[src/rtl/regfile_multiport.sv]
// Multiport CPU register file: three read ports, two write ports and a
// dedicated program-counter register with read offset, optional same-cycle
// write-to-read bypass and optional registered reads.
module regfile_multiport #(
   parameter int unsigned         DATA_W    = 32,
   parameter int unsigned         ADDR_W    = 4,
   parameter int unsigned         PC_IDX    = 15,
   parameter logic [DATA_W-1:0]   PC_OFFSET = DATA_W'(8),
   parameter logic [DATA_W-1:0]   RESET_PC  = '0,
   parameter bit                  BYPASS    = 1'b1,
   parameter bit                  READ_REG  = 1'b0
) (
   input  logic              clk_in,
   input  logic              reset_in,
   input  logic [ADDR_W-1:0] addr_a_in,
   input  logic [ADDR_W-1:0] addr_b_in,
   input  logic [ADDR_W-1:0] addr_c_in,
   output logic [DATA_W-1:0] data_a_out,
   output logic [DATA_W-1:0] data_b_out,
   output logic [DATA_W-1:0] data_c_out,
   input  logic              we0_in,
   input  logic [ADDR_W-1:0] waddr0_in,
   input  logic [DATA_W-1:0] wdata0_in,
   input  logic              we1_in,
   input  logic [ADDR_W-1:0] waddr1_in,
   input  logic [DATA_W-1:0] wdata1_in,
   input  logic              pc_en_in,
   input  logic [DATA_W-1:0] pc_in,
   output logic [DATA_W-1:0] pc_out,
   output logic              wr_conflict_out
);

   localparam int unsigned       DEPTH   = 2 ** ADDR_W;
   localparam int unsigned       N_RD    = 3;
   localparam logic [ADDR_W-1:0] PC_ADDR = ADDR_W'(PC_IDX);

   logic [DATA_W-1:0] regs    [DEPTH];
   logic [ADDR_W-1:0] rd_addr [N_RD];
   logic [DATA_W-1:0] rd_sel  [N_RD];

   // Gather read addresses so all ports share one selection loop
   always_comb begin
      rd_addr[0] = addr_a_in;
      rd_addr[1] = addr_b_in;
      rd_addr[2] = addr_c_in;
   end

   // Per-port read value: optional bypass from this cycle's writes, then PC offset
   always_comb begin
      for (int p = 0; p < N_RD; p++) begin
         rd_sel[p] = regs[rd_addr[p]];
         if (BYPASS) begin
            if (we0_in && (waddr0_in == rd_addr[p])) begin
               rd_sel[p] = wdata0_in;
            end else if (we1_in && (waddr1_in == rd_addr[p])) begin
               rd_sel[p] = wdata1_in;
            end else if (pc_en_in && (rd_addr[p] == PC_ADDR)) begin
               rd_sel[p] = pc_in;
            end
         end
         if (rd_addr[p] == PC_ADDR) begin
            rd_sel[p] = rd_sel[p] + PC_OFFSET;
         end
      end
   end

   // Register array update: port 0 beats port 1 beats the fetch PC load
   always_ff @(posedge clk_in) begin
      if (reset_in) begin
         for (int i = 0; i < DEPTH; i++) begin
            regs[i] <= (ADDR_W'(i) == PC_ADDR) ? RESET_PC : '0;
         end
      end else begin
         for (int i = 0; i < DEPTH; i++) begin
            if (we0_in && (waddr0_in == ADDR_W'(i))) begin
               regs[i] <= wdata0_in;
            end else if (we1_in && (waddr1_in == ADDR_W'(i))) begin
               regs[i] <= wdata1_in;
            end else if (pc_en_in && (ADDR_W'(i) == PC_ADDR)) begin
               regs[i] <= pc_in;
            end
         end
      end
   end

   // One-cycle flag when both write ports hit the same register
   always_ff @(posedge clk_in) begin
      if (reset_in) begin
         wr_conflict_out <= 1'b0;
      end else begin
         wr_conflict_out <= we0_in && we1_in && (waddr0_in == waddr1_in);
      end
   end

   assign pc_out = regs[PC_ADDR];

   if (READ_REG) begin : g_rd_reg
      // Capture the bypass-selected read values; data appears one cycle later
      always_ff @(posedge clk_in) begin
         if (reset_in) begin
            data_a_out <= '0;
            data_b_out <= '0;
            data_c_out <= '0;
         end else begin
            data_a_out <= rd_sel[0];
            data_b_out <= rd_sel[1];
            data_c_out <= rd_sel[2];
         end
      end
   end else begin : g_rd_comb
      assign data_a_out = rd_sel[0];
      assign data_b_out = rd_sel[1];
      assign data_c_out = rd_sel[2];
   end

endmodule
[config.mk]
export PLATFORM = asap7
export DESIGN_NAME = regfile_multiport
export DESIGN_NICKNAME = d
export VERILOG_FILES = /design/src/rtl/regfile_multiport.sv
export SDC_FILE = /design/constraint.sdc
export NUM_CORES = 1
export LEC_CHECK = 0
export BUFFER_PORTS_ARGS = -buffer_cell BUFx2_ASAP7_75t_R
export CAP_MARGIN = 20
export CELL_PAD_IN_SITES_DETAIL_PLACEMENT = 2
export CELL_PAD_IN_SITES_GLOBAL_PLACEMENT = 2
export CORE_MARGIN = 1.2
export CORE_UTILIZATION = 41
export CORNER = TC
export DETAILED_ROUTE_END_ITERATION = 7
export PLACE_DENSITY = 0.92
export REMOVE_ABC_BUFFERS = 1
export SLEW_MARGIN = 20
export SYNTH_ARGS = -nofsm -noshare
export SYNTH_HDL_FRONTEND = slang
export SYNTH_SLANG_ARGS = --single-unit
export TNS_END_PERCENT = 1
[constraint.sdc]
# times in ps, capacitances in fF
create_clock -name clk_in -period 450 [get_ports clk_in]
set_input_delay 22.5 -clock clk_in [delete_from_list [all_inputs] [get_ports clk_in]]
set_output_delay 22.5 -clock clk_in [all_outputs]
set_load 1 [all_outputs]
==> results of run 1 <==
worst max-delay path, stage by stage, from the launching register on:
cell and delay, ps:
DFFHQNx1 73, NOR2x1 19, AO21x1 22, AO221x1 28
OA22x2 27, AO221x1 36, AND4x2 48, AND5x2 59
AND4x2 50, BUFx6f 23, AND4x1 33, XNOR2x1 23
BUFx2 20
how the worst max path moves through the flow:
stage	start	end	slack, ps	cells past startpoint
after detailed placement	addr_a_in[1]	data_a_out[31]	-85	14
after floorplan	reset_in	regs[10][30]$_SDFFCE_PP0P_	-905	8
after CTS	regs[5][11]$_SDFFCE_PN0P_	data_c_out[20]	-127	12
final	regs[8][3]$_SDFFCE_PN0P_	data_a_out[29]	-149	12
after global placement	addr_b_in[0]	data_b_out[28]	-75	16
after global routing	regs[13][8]$_SDFFCE_PP0P_	data_c_out[20]	-150	12
state kept, by name, indices dropped and copies added, names as in the netlist:
register,count
regs,512
wr_conflict_out,1
layout make-up:
| type | count | area [µm²] |
|---|---|---|
| sequential | 513 | 150 |
| fill | 10139 | 857 |
| clock inverter | 10 | 1.62 |
| tap | 373 | 10.9 |
| clock buffer | 51 | 14.0 |
| timing repair buffer | 1385 | 128 |
| inverter | 480 | 21.3 |
| multi-input combinational | 3964 | 442 |
synth_stat cells, drive strengths merged, types with 17 or more instances:
cell      n  area (µm²)
AND5     17        2.68
OAI22   164        23.9
INV     480        21.1
OA21    228        23.3
OA22     32        4.67
AOI22   150        21.9
AO22    332        43.6
XNOR2    51        8.24
AND4     40        4.14
AO32    337        39.3
AND3    188        16.8
XOR2     51        8.33
DFFHQN  513         150
OR2      44        3.85
OAI21    19        2.22
BUF     751        59.7
OR3      64        5.60
OA211   592        69.1
NAND2   630        55.2
AO21    339        29.7
AND2    195        17.2
AOI211   35        6.12
AOI21    76        8.86
NOR2    126        11.0
OR4     117        11.9
AO221    79        11.5
logic make-up after synthesis:
kind of cell           after synthesis
flip-flops                         513
XOR/XNOR                           102
buffers and inverters             1231
AND/OR/NAND/NOR                   1429
AO/OA/AOI/OAI                     2433
layer usage:
metal	track usage	vias to the layer above	wire length [µm]
M3	0.496	13557	19800
M2	0.441	41913	10100
M5	0.192	433	5780
M7	0.0177	-	87
M6	0.0139	43	424
M1	-	22526	-
M4	0.177	4784	9850
per-stage QoR:
stage	utilization	TNS (ps)	area (µm²)
2_1_floorplan	-	-213971	611
6_report	0.473	-9294	768
5_1_grt	0.473	-9237	768
3_3_place_gp	0.448	-2945	728
4_1_cts	0.470	-7558	765
3_5_place_dp	0.448	-3762	728
power groups by stage:
| stage | clock network, W | logic, W | registers [W] |
|---|---|---|---|
| final | 0.00131 | 0.00172 | 0.00152 |
| after global routing | 0.00131 | 0.00168 | 0.00152 |
| after CTS | 0.00125 | 0.00156 | 0.00152 |
| after global placement | 0 | 0.00143 | 0.00155 |
| after floorplan | 0 | 0.000761 | 0.00155 |
| after detailed placement | 0 | 0.00148 | 0.00156 |
cells in the final DEF, fill, tap and decap left out, drive strengths merged, types with 6 or more instances in the layout:
| master | Yosys | final |
|---|---|---|
| OA22 | 32 | 32 |
| NAND2 | 630 | 630 |
| AND5 | 17 | 17 |
| AND3 | 188 | 188 |
| XNOR2 | 51 | 51 |
| AND2 | 195 | 195 |
| OA21 | 228 | 228 |
| AND4 | 40 | 40 |
| OAI22 | 164 | 164 |
| AOI22 | 150 | 150 |
| INV | 480 | 488 |
| AO22 | 332 | 332 |
| OA211 | 592 | 592 |
| XOR2 | 51 | 51 |
| AO21 | 339 | 339 |
| OA31 | 8 | 8 |
| BUF | 751 | 1436 |
| AO221 | 79 | 79 |
| NOR2 | 126 | 126 |
| AOI21 | 76 | 76 |
| OAI21 | 19 | 19 |
| OA33 | 10 | 10 |
| OR2 | 44 | 44 |
| OR3 | 64 | 64 |
| AOI211 | 35 | 35 |
| AO32 | 337 | 337 |
| AO31 | 15 | 15 |
| OR4 | 117 | 117 |
| DFFHQN | 513 | 513 |
| AO211 | 6 | 6 |
timing repair:
| action | CTS | global route |
|---|---|---|
| resized for setup | 68 | 30 |
| hold endpoints to repair | 512 | 12 |
| setup endpoints to repair | 89 | 93 |
| setup buffers | 9 | 4 |
| pin swaps | 63 | 36 |
| hold buffers | 243 | 1 |
==> impl_summary.txt, run 1 <==
----------------------------------------------------
[Drt]
  Post-DR vias/cell ... 12.3
  ANT nets after route ... 0
  Final routed wire length divided by cell count ... 6.80 µm
  Drt drc ... 0
  1st-pass router iterations ... 6
  Drt total wl ... 46100 µm
  Total vias in the final route ... 83256
  Number of violations reported at the end of detailed-routing iteration 0 ... 3276

[Clock tree]
  Number of H-tree levels ... 2
  Clock latency reported for the late side of the worst-skew pair ... ~110 ps
  TritonCTS clock tree ... done
  Clock edge transition at the registers on the reported setup and hold paths ... 24 ps
  TritonCTS sink count ... 513
  Worst-case clock buffer depth ... 3
  Clock root buffer ... BUFx8
  Number of buffers created by CTS ... 36

[STA]
  Slew at the pin closest to its max-slew limit ... 393 ps
  Period Utilization, post-route ... 1.33
  Slew margin rel. ... -0.229
  Hold WS ... 5.30 ps
  Number of max-slew violations in the final report ... 68
  Count of endpoints failing hold in the final timing report ... 0
  Worst clock skew ... 0 ps
  Timing-limited maximum frequency ... 1670 MHz
  Setup repair after global routing missed its margin ... true
  Smallest setup slack after layout ... -149 ps
  Post-route minimum period ... 599 ps
  Number of setup violations in the final report ... 93

[GRT]
  Global routing usage summed across all routing layers ... 0.267
  GRT overflow ... 0
  Largest net degree at the start of global routing ... between 150 and 200
  Number of global-route vias before repair ... between 70000 and 80000
  First-pass GRT wire length ... 56200 µm

[Place]
  Global placer's final weighted congestion ... 0.701
  Number of placed cells counting well taps ... 6452
  Post-Place Setup Slack ... -85.3 ps
  Count of buffers from port buffering ... 249
  Sum of net half-perimeters after detailed placement ... 26200 µm

[Floorplan]
  Boundary Pins ... 250
  Vertical extent of the die ... 42.9 µm
  Standard-cell rows ... between 100 and 150
  Area inside the core boundary ... approximately 1600 µm²
  Initial core utilization ... 0.413
  Die Width ... 42.9 µm
  DIE AREA ... 1840 µm²

[Yosys]
  Summed instance area of the synthesized netlist ... about 670 µm²
  Sequential area share after synthesis ... 0.223
  Synthesized instance count ... 5708
  Warning count from the yosys run ... 1
  Area fraction in compound gates after synthesis ... 0.439
  Number of distinct standard cells referenced by the synthesized netlist ... 52
  Area share of and/or/nand/nor cells after synthesis ... 0.193
  Most instantiated flip-flop cell in the synthesis netlist ... DFFHQNx1
  Post-synth ARST share ... 0
  Adder-cell share of the synthesized area ... 0
  Largest family of logic cells by synthesized area ... compound AO/OA/AOI/OAI gates
  Synth Register Bits ... 513
  Synth Area per Inst ... 0.118 µm²
  Xor-xnor portion of the synthesized cell area ... 0.0247

[Pwr]
  Relative contribution of the clock network to total power ... 0.289
  Sequential group share of total power ... 0.335
  Post-layout power ... about 0.0046 W
  Combinational power share ... 0.377
  Net Sw Power ... 0.00173 W
  Power density over the cells ... 5930 nW/µm²
  Static Leak ... slightly above 700 nW
  Cell Int Power ... 0.00282 W
  Worst-case vdd ir drop ... 2.88 mV
  Switch share ... 0.380

[Final layout]
  Final std cells w/o fill ... ~6800
  Number of nets in the layout ... 6501
  Fraction of layout cells with a size suffix above 1 ... 0.428
  Area growth from synthesis to layout ... 14.5%
  Number of antenna repair diodes ... 0

[Setup path]
  Setup slack of the worst register-to-register path ... 264 ps
  Critical Path AT ... 577 ps
  Start of the worst register-to-register path ... regs[1][19]$_SDFFCE_PN0P_
  CP Data Required Time ... about 430 ps
  CP Launch Type ... flip-flop
  Critical setup path kind ... flip-flop to primary output
  Endpoint class of the critical path ... primary output
  Capture point of the worst reg-to-reg path ... regs[1][19]$_SDFFCE_PN0P_
  Largest fanout on the critical path ... 4
  Depth of the worst register-to-register path ... 4

[Run status]
  Violated checks ... slew limit, setup timing
  Run status ... finished, violations left

[Worst hold path]
  Class of the worst hold path ... primary input to flip-flop
  Hold Crit Depth ... 4
  Worst Hold Launch ... wdata1_in[6]
  Endpoint, Worst Hold ... regs[4][6]$_SDFFCE_PN0P_

[Job]
  Number of maximum-capacitance constraint violations ... 0

----------------------------------------------------
Note: power is estimated with default switching activity, not from simulation.
==> run 2: changes to the inputs <==
--- a/config.mk
+++ b/config.mk
@@ -10,12 +10,12 @@
 export CELL_PAD_IN_SITES_DETAIL_PLACEMENT = 2
 export CELL_PAD_IN_SITES_GLOBAL_PLACEMENT = 2
 export CORE_MARGIN = 1.2
-export CORE_UTILIZATION = 41
+export CORE_UTILIZATION = 44
 export CORNER = TC
 export DETAILED_ROUTE_END_ITERATION = 7
-export PLACE_DENSITY = 0.92
+export PLACE_DENSITY = 0.95
 export REMOVE_ABC_BUFFERS = 1
-export SLEW_MARGIN = 20
+export SLEW_MARGIN = 10
 export SYNTH_ARGS = -nofsm -noshare
 export SYNTH_HDL_FRONTEND = slang
 export SYNTH_SLANG_ARGS = --single-unit
==> constraint.sdc (replaced) <==
# times in ps, capacitances in fF
create_clock -name clk_in -period 730 [get_ports clk_in]
set_input_delay 36.5 -clock clk_in [delete_from_list [all_inputs] [get_ports clk_in]]
set_output_delay 36.5 -clock clk_in [all_outputs]
set_load 1 [all_outputs]
==> run 2 against run 1 <==
  * The flow still finishes with violations (slew limit, setup timing)
  * Count of clock-buffer cells in the layout unchanged
  * Power down 43%
  * Via count is 14% lower
  * Flip-flop and latch count is the same
  * Die area shrank 6.4%
  * Clock skew unchanged
  * Combinational power fell by 50%
  * Critical path depth rose by 2
  * Non-clock buffer count down 835
  * Setup slack improved by 97 ps
  * Sequential power is 38% lower
  * Register-to-register slack improved by 300 ps
  * Critical path type is now primary input to primary output
  * Highest routed layer unchanged
==> impl_summary.txt, run 2 (synthesis gave the netlist of run 1 again) <==
----------------------------------------------------
[Setup path]
  Capture point of the worst reg-to-reg path ... regs[9][19]$_DFFE_PP_ (was regs[1][19]$_SDFFCE_PN0P_)
  Worst setup path startpoint ... addr_a_in[0] (was regs[8][3]$_SDFFCE_PN0P_)
  CP Data Required Time ... 694 ps (was 428 ps)
  Endpoint class of the critical path ... primary output (unchanged)
  CP Launch Type ... primary input (was flip-flop)
  Setup crit end ... data_a_out[31] (was data_a_out[29])
  Depth of the worst register-to-register path ... 3 (was 4)
  Stages on worst setup path ... 14 (was 12)
  Delay-heaviest family, CP ... simple AND/OR/NAND/NOR gates (unchanged)
  Critical setup path kind ... primary input to primary output (was flip-flop to primary output)
  Setup slack of the worst register-to-register path ... 563 ps (was 264 ps)
  Highest cell delay on the worst timing path ... 70 ps (was 73 ps)
  Master of the slowest instance on the critical path ... AND4x1 (was DFFHQNx1)
  Start of the worst register-to-register path ... regs[9][19]$_DFFE_PP_ (was regs[1][19]$_SDFFCE_PN0P_)
  Number of buffers and inverters on the critical path ... 4 (was 2)
  Critical Path AT ... 746 ps (was 577 ps)
  Largest fanout on the critical path ... 96 (was 4)
  Most numerous cell on the critical path ... BUFx24
  Critical path, cell by cell ... BUFx8 > BUFx24 > BUFx24 > NAND2x1 > OA211x2 > OA21x2 > OR4x1 > AO21x1 > AND4x2 > AND5x2 > AND4x1 > AND3x1 > XOR2x2 > BUFx2 (was NOR2x1 > AO21x1 > AO221x1 > OA22x2 > AO221x1 > AND4x2 > AND5x2 > AND4x2 > BUFx6f > AND4x1 > XNOR2x1 > BUFx2)

[Place]
  Number of placed cells counting well taps ... 5740 (was 6452)
  Sum of net half-perimeters after detailed placement ... 20400 µm (was 26200 µm)
  Global placer's final weighted congestion ... 0.669 (was 0.701)
  Count of buffers from port buffering ... 249 (unchanged)

[Clock tree]
  Clock latency reported for the late side of the worst-skew pair ... 102 ps (was 108 ps)
  Clock root buffer ... BUFx8 (unchanged)
  Number of buffers created by CTS ... 34 (was 36)
  Worst-case clock buffer depth ... 3 (unchanged)
  TritonCTS clock tree ... done (unchanged)
  TritonCTS sink count ... 513 (unchanged)
  Clock edge transition at the registers on the reported setup and hold paths ... 23 ps (was 24 ps)
  Number of H-tree levels ... 2 (unchanged)

[Final layout]
  Share of the core filled with cells ... 0.453 (was 0.473)
  Final std cells w/o fill ... 5929 (was 6776)
  Most used cells in the layout excluding fill and tap cells ... NAND2x1 (629), OA211x2 (592), DFFHQNx1 (513) (was BUFx3 (731), NAND2x1 (628), OA211x2 (592))
  Fraction of layout cells with a size suffix above 1 ... 0.337 (was 0.428)
  Number of nets in the layout ... 5664 (was 6501)
  Number of antenna repair diodes ... 0 (unchanged)
  Register containing the most flip-flops in the final layout ... regs (unchanged)
  Leading cell type in the layout, fill and taps excluded ... NAND2x1 (was BUFx3)
  Area growth from synthesis to layout ... 2.39% (was 14.5%)
  Flip-flop count of the largest register, all copies and words added ... 512 (unchanged)
  Filler Cells Inserted ... 9205 (was 10139)
  Largest registers in the final layout ... regs (512), wr_conflict_out (1) (unchanged)

[STA]
  Timing-limited maximum frequency ... between 1000 and 1500 MHz
  Count of endpoints failing hold in the final timing report ... 0 (unchanged)
  Worst clock skew ... 0 ps (unchanged)
  Setup repair after global routing missed its margin ... false (was true)
  Smallest setup slack after layout ... -52.0 ps (was -149 ps)
  Post-route minimum period ... 782 ps
  Number of setup violations in the final report ... 18 (was 93)
  Hold WS ... 5.99 ps (was 5.30 ps)
  Period Utilization, post-route ... 1.07
  Number of max-slew violations in the final report ... 183 (was 68)
  Slew margin rel. ... -0.223 (was -0.229)
  Setup TNS ... -556 ps (was -9294 ps)
  Slew at the pin closest to its max-slew limit ... 391 ps (was 393 ps)

[GRT]
  Largest net degree at the start of global routing ... 163 (was 182)
  Number of global-route vias before repair ... 63687 (was 70858)
  GRT overflow ... 0 (unchanged)
  Global routing usage summed across all routing layers ... 0.239 (was 0.267)
  First-pass GRT wire length ... 47700 µm (was 56200 µm)

[Run status]
  Violated checks ... slew limit, setup timing (unchanged)
  Run status ... finished, violations left (unchanged)

[Pwr]
  Power density over the cells ... 3780 nW/µm² (was 5930 nW/µm²)
  Static Leak ... 593 nW (was 715 nW)
  Worst-case vdd ir drop ... 1.72 mV (was 2.88 mV)

[Drt]
  Post-DR vias/cell ... 12.1 (was 12.3)
  Drt total wl ... 36200 µm (was 46100 µm)
  Number of violations reported at the end of detailed-routing iteration 0 ... 2675 (was 3276)
  Drt drc ... 0 (unchanged)
  Total vias in the final route ... 71969 (was 83256)
  ANT nets after route ... 0 (unchanged)
  1st-pass router iterations ... 6 (unchanged)
  Final routed wire length divided by cell count ... 6.10 µm (was 6.80 µm)

[Floorplan]
  Vertical extent of the die ... 41.4 µm (was 42.9 µm)
  Initial core utilization ... 0.443 (was 0.413)
  Standard-cell rows ... 144 (was 149)
  DIE AREA ... 1720 µm² (was 1840 µm²)
  Die Width ... 41.4 µm (was 42.9 µm)
  Boundary Pins ... 250 (unchanged)
  Area inside the core boundary ... 1520 µm² (was 1620 µm²)

[Worst hold path]
  Class of the worst hold path ... primary input to flip-flop (unchanged)

[Job]
  Number of maximum-capacitance constraint violations ... 0 (unchanged)

----------------------------------------------------
==> run 2: changes by cell type in the layout (fill, tap and decap cells not counted), sizes merged <==
cell,change
INV,+1
BUF,-835
CKINVDC,-1
==> run 2: metal layers <==
| metal | wire length (µm) | vias up | part of all wire | global-route usage |
|---|---|---|---|---|
| M1 | - | 20855 | - | - |
| M2 | 8560 | 37159 | 0.24 | 0.428 |
| M3 | 15900 | 10793 | 0.44 | 0.449 |
| M4 | 8070 | 2843 | 0.22 | 0.165 |
| M5 | 3170 | 276 | 0.088 | 0.131 |
| M6 | 318 | 43 | 0.0088 | 0.00726 |
| M7 | 121 | - | 0.0033 | 0.00754 |
==> run 2: worst min-delay path by stage <==
stage | start | to | depth (start not counted)
3_5_place_dp | regs[10][2]$_SDFFCE_PP0P_ | regs[10][2]$_SDFFCE_PP0P_ | 1
6_report | wdata1_in[25] | regs[13][25]$_SDFFCE_PP0P_ | 4
5_1_grt | wdata1_in[30] | regs[5][30]$_SDFFCE_PN0P_ | 3
3_3_place_gp | regs[10][19]$_SDFFCE_PP0P_ | regs[10][19]$_SDFFCE_PP0P_ | 1
4_1_cts | pc_in[11] | regs[15][11]$_SDFFCE_PP0P_ | 4
2_1_floorplan | reset_in | regs[11][31]$_SDFFCE_PP0P_ | 1
==> run 2: final cells by class <==
class / count / area (µm²) / area share
Tap cell: 361 / 10.5 / 0.0153
Inverter: 480 / 21.2 / 0.0309
Clock inverter: 10 / 1.17 / 0.00170
Sequential cell: 513 / 150 / 0.218
Clock buffer: 51 / 14.5 / 0.0211
Multi-Input combinational cell: 3964 / 441 / 0.642
Timing Repair Buffer: 550 / 49.2 / 0.0716
==> run 2: worst reg2reg max path, delay by kind of cell, from the launching register on <==
family / cells / stage delay, ps
AO/OA/AOI/OAI: 2 / 65
buffers and inverters: 1 / 21
flip-flops: 1 / 76
==> run 2: per-stage QoR <==
step	cell area (µm²)	power, W	setup WS [ps]
2_1_floorplan	611	0.00143	-639
3_3_place_gp	659	0.00172	90.1
3_5_place_dp	659	0.00174	72.5
4_1_cts	684	0.00252	69.2
5_1_grt	687	0.00259	1.38
6_report	687	0.00260	-52.0
==> run 2: where the power goes <==
group	internal (W)	switching (W)	leakage, nW
Sequential	0.000886	0.0000570	114
Clock	0.000429	0.000374	23.9
Combinational	0.000340	0.000512	455
==> run 2: timing repair <==
| item | in CTS | in global routing |
|---|---|---|
| gates resized for setup | 0 | 1 |
| endpoints found under the setup margin | 0 | 8 |
| setup buffers | 0 | 0 |
| hold buffers | 120 | 0 |
| endpoints found under the hold margin | 507 | 0 |
==> run 3: changes to the inputs <==
--- a/config.mk
+++ b/config.mk
@@ -12,6 +12,7 @@
 export CORE_MARGIN = 1.2
 export CORE_UTILIZATION = 44
 export CORNER = TC
+export CTS_BUF_LIST = BUFx16f_ASAP7_75t_R
 export DETAILED_ROUTE_END_ITERATION = 7
 export PLACE_DENSITY = 0.95
 export REMOVE_ABC_BUFFERS = 1
==> run 3 against run 2 <==
  * The run ends with slew limit unresolved
  * Worst hold slack better by 3.6 ps
  * Sequential share of layout area up 0.19 points
  * Design area down 0.87%
  * Wire length down 5.1%
  * Register-to-register slack better by 2 ps
  * Critical path type unchanged
  * Critical endpoint unchanged
  * Largest power group unchanged
==> impl_summary.txt, run 3 (synthesis gave the netlist of run 1 again) <==
----------------------------------------------------
[Final layout]
  Area growth from synthesis to layout ... 1.50% (was 2.39%)
  Final std cells w/o fill ... 5850 (was 5929)
  Leading cell type in the layout, fill and taps excluded ... NAND2x1 (unchanged)
  Number of nets in the layout ... 5585 (was 5664)
  Final cell area excluding filler cells ... 681 µm² (was 687 µm²)
  Flip-flop count of the largest register, all copies and words added ... 512 (unchanged)
  Register containing the most flip-flops in the final layout ... regs (unchanged)
  Largest registers in the final layout ... regs (512), wr_conflict_out (1) (unchanged)
  Most used cells in the layout excluding fill and tap cells ... NAND2x1 (629), OA211x2 (592), DFFHQNx1 (513) (unchanged)
  Fraction of layout cells with a size suffix above 1 ... 0.327 (was 0.337)
  Number of antenna repair diodes ... 0 (unchanged)

[STA]
  Slew margin rel. ... -0.353 (was -0.223)
  Worst clock skew ... 0 ps (unchanged)
  Post-route minimum period ... 728 ps (was 782 ps)
  Period Utilization, post-route ... 0.997 (was 1.07)
  Slew at the pin closest to its max-slew limit ... 433 ps (was 391 ps)
  Setup repair after global routing missed its margin ... false (unchanged)
  Count of endpoints failing hold in the final timing report ... 0 (unchanged)
  Number of setup violations in the final report ... 0 (was 18)
  Timing-limited maximum frequency ... 1370 MHz (was 1280 MHz)
  Hold WS ... 9.54 ps (was 5.99 ps)
  Number of max-slew violations in the final report ... 195 (was 183)

[Drt]
  Final routed wire length divided by cell count ... 5.87 µm (was 6.10 µm)
  ANT nets after route ... 0 (unchanged)
  Total vias in the final route ... 69642 (was 71969)
  Drt drc ... 0 (unchanged)
  Drt total wl ... 34300 µm (was 36200 µm)
  Number of violations reported at the end of detailed-routing iteration 0 ... 2607 (was 2675)
  Post-DR vias/cell ... 11.9 (was 12.1)
  1st-pass router iterations ... 5 (was 6)

[Clock tree]
  Clock edge transition at the registers on the reported setup and hold paths ... 24 ps (was 23 ps)
  TritonCTS sink count ... 513 (unchanged)
  Number of H-tree levels ... 2 (unchanged)
  Worst-case clock buffer depth ... 3 (unchanged)
  TritonCTS clock tree ... done (unchanged)
  Number of buffers created by CTS ... 34 (unchanged)
  Clock latency reported for the late side of the worst-skew pair ... 85 ps (was 102 ps)
  Clock root buffer ... BUFx16f (was BUFx8)
  Number of setup buffers added after CTS ... 0 (unchanged)

[GRT]
  First-pass GRT wire length ... 45500 µm (was 47700 µm)
  GRT overflow ... 0 (unchanged)
  Number of global-route vias before repair ... 62026 (was 63687)
  Largest net degree at the start of global routing ... 163 (unchanged)
  Global routing usage summed across all routing layers ... 0.227 (was 0.239)

[Setup path]
  Master of the slowest instance on the critical path ... AND4x2 (was AND4x1)
  Highest cell delay on the worst timing path ... 61 ps (was 70 ps)
  Critical path, cell by cell ... BUFx8 > BUFx24 > BUFx24 > NAND2x1 > OA211x2 > OA21x2 > OA22x2 > OA22x2 > AND4x2 > AND5x2 > AND4x2 > AND3x1 > XOR2x2 > BUFx2 (was BUFx8 > BUFx24 > BUFx24 > NAND2x1 > OA211x2 > OA21x2 > OR4x1 > AO21x1 > AND4x2 > AND5x2 > AND4x1 > AND3x1 > XOR2x2 > BUFx2)
  Largest fanout on the critical path ... 92 (was 96)
  Critical setup path kind ... primary input to primary output (unchanged)
  Setup slack of the worst register-to-register path ... 565 ps (was 563 ps)
  Delay-heaviest family, CP ... simple AND/OR/NAND/NOR gates (unchanged)
  CP Launch Type ... primary input (unchanged)
  Endpoint class of the critical path ... primary output (unchanged)
  CP Data Required Time ... 694 ps (about the same)
  Critical Path AT ... 691 ps (was 746 ps)
  Number of buffers and inverters on the critical path ... 4 (unchanged)

[Run status]
  Run status ... finished, violations left (unchanged)
  Violated checks ... slew limit (was slew limit, setup timing)

[Floorplan]
  DIE AREA ... 1720 µm² (unchanged)
  Vertical extent of the die ... 41.4 µm (unchanged)
  Boundary Pins ... 250 (unchanged)
  Initial core utilization ... 0.443 (unchanged)
  Area inside the core boundary ... 1520 µm² (unchanged)
  Die Width ... 41.4 µm (unchanged)
  Standard-cell rows ... 144 (unchanged)

[Place]
  Sum of net half-perimeters after detailed placement ... 20400 µm (unchanged)
  Number of placed cells counting well taps ... 5740 (unchanged)
  Placed instance area ... 659 µm² (unchanged)
  Global placer's final weighted congestion ... 0.669 (unchanged)
  Count of buffers from port buffering ... 249 (unchanged)

[Job]
  Number of maximum-capacitance constraint violations ... 0 (unchanged)

[Pwr]
  Post-layout power ... 0.00255 W (was 0.00260 W)
  Power density over the cells ... 3740 nW/µm² (was 3780 nW/µm²)
  Worst-case vdd ir drop ... 2.29 mV (was 1.72 mV)
  Static Leak ... 587 nW (was 593 nW)

[Worst hold path]
  Class of the worst hold path ... primary input to flip-flop (unchanged)

----------------------------------------------------
-- run 3: cell count changes in the layout (fill, tap and decap cells not counted) --
cell / delta
BUFx4f: -3
BUFx12f: +1
BUFx24: -4
AND4x1: -1
BUFx16f: +9
INVx1: +3
INVx2: +6
AND4x2: +1
BUFx10: -3
BUFx8: -5
BUFx2: -83
-- run 3: final timing paths --
| check | startpoint | end | depth (start not counted) |
|---|---|---|---|
| worst max-delay path | addr_a_in[0] | data_a_out[31] | 14 |
| worst min-delay path | wdata0_in[24] | regs[11][24]$_SDFFCE_PP0P_ | 3 |
| worst max register to register | regs[3][20]$_SDFFCE_PN0P_ | regs[3][20]$_SDFFCE_PN0P_ | 3 |
| worst min register to register | regs[10][26]$_SDFFCE_PP0P_ | regs[10][26]$_SDFFCE_PP0P_ | 1 |
-- run 3: stage by stage --
step | utilization | setup WS [ps] | TNS, ps
after CTS | 0.447 | 62.9 | 0
final | 0.449 | 2.25 | 0
after floorplan | - | -639 | -83483
after global routing | 0.449 | 0.442 | 0
after detailed placement | 0.435 | 72.5 | 0
after global placement | 0.435 | 90.1 | 0
-- run 3: metal layers --
| layer | share of wire | GRT usage | wire length (µm) |
|---|---|---|---|
| M2 | 0.24 | 0.420 | 8400 |
| M3 | 0.44 | 0.427 | 15200 |
| M4 | 0.23 | 0.154 | 7720 |
| M5 | 0.079 | 0.116 | 2720 |
| M6 | 0.0052 | 0.00260 | 177 |
| M7 | 0.0020 | 0.00316 | 70 |
-- run 3: area by class of cell --
cell class              instances  area (µm²)
fillers                      9151         835
multi-input cells            3964         441
flip-flops and latches        513         150
repair buffers                471        43.7
inverters                     480        21.2
clock buffers                  42        13.5
well taps                     361        10.5
clock inverters                19        1.65
-- run 3: tightest hold or removal path, delay by kind of cell --
family                 cells  cell delay, ps
AO/OA/AOI/OAI              2              35
buffers and inverters      1              38
-- run 3: what timing repair did --
action                                  4_1_cts  5_1_grt
endpoints found under the setup margin        0       13
gates resized for setup                       0        2
hold endpoints to repair                     84        0
hold buffers                                 40        0
-- run 3: where the power goes --
| group | switching, W | leakage, nW | internal, W |
|---|---|---|---|
| Combinational | 0.000495 | 450 | 0.000335 |
| Sequential | 0.0000554 | 114 | 0.000887 |
| Clock | 0.000371 | 23.1 | 0.000406 |
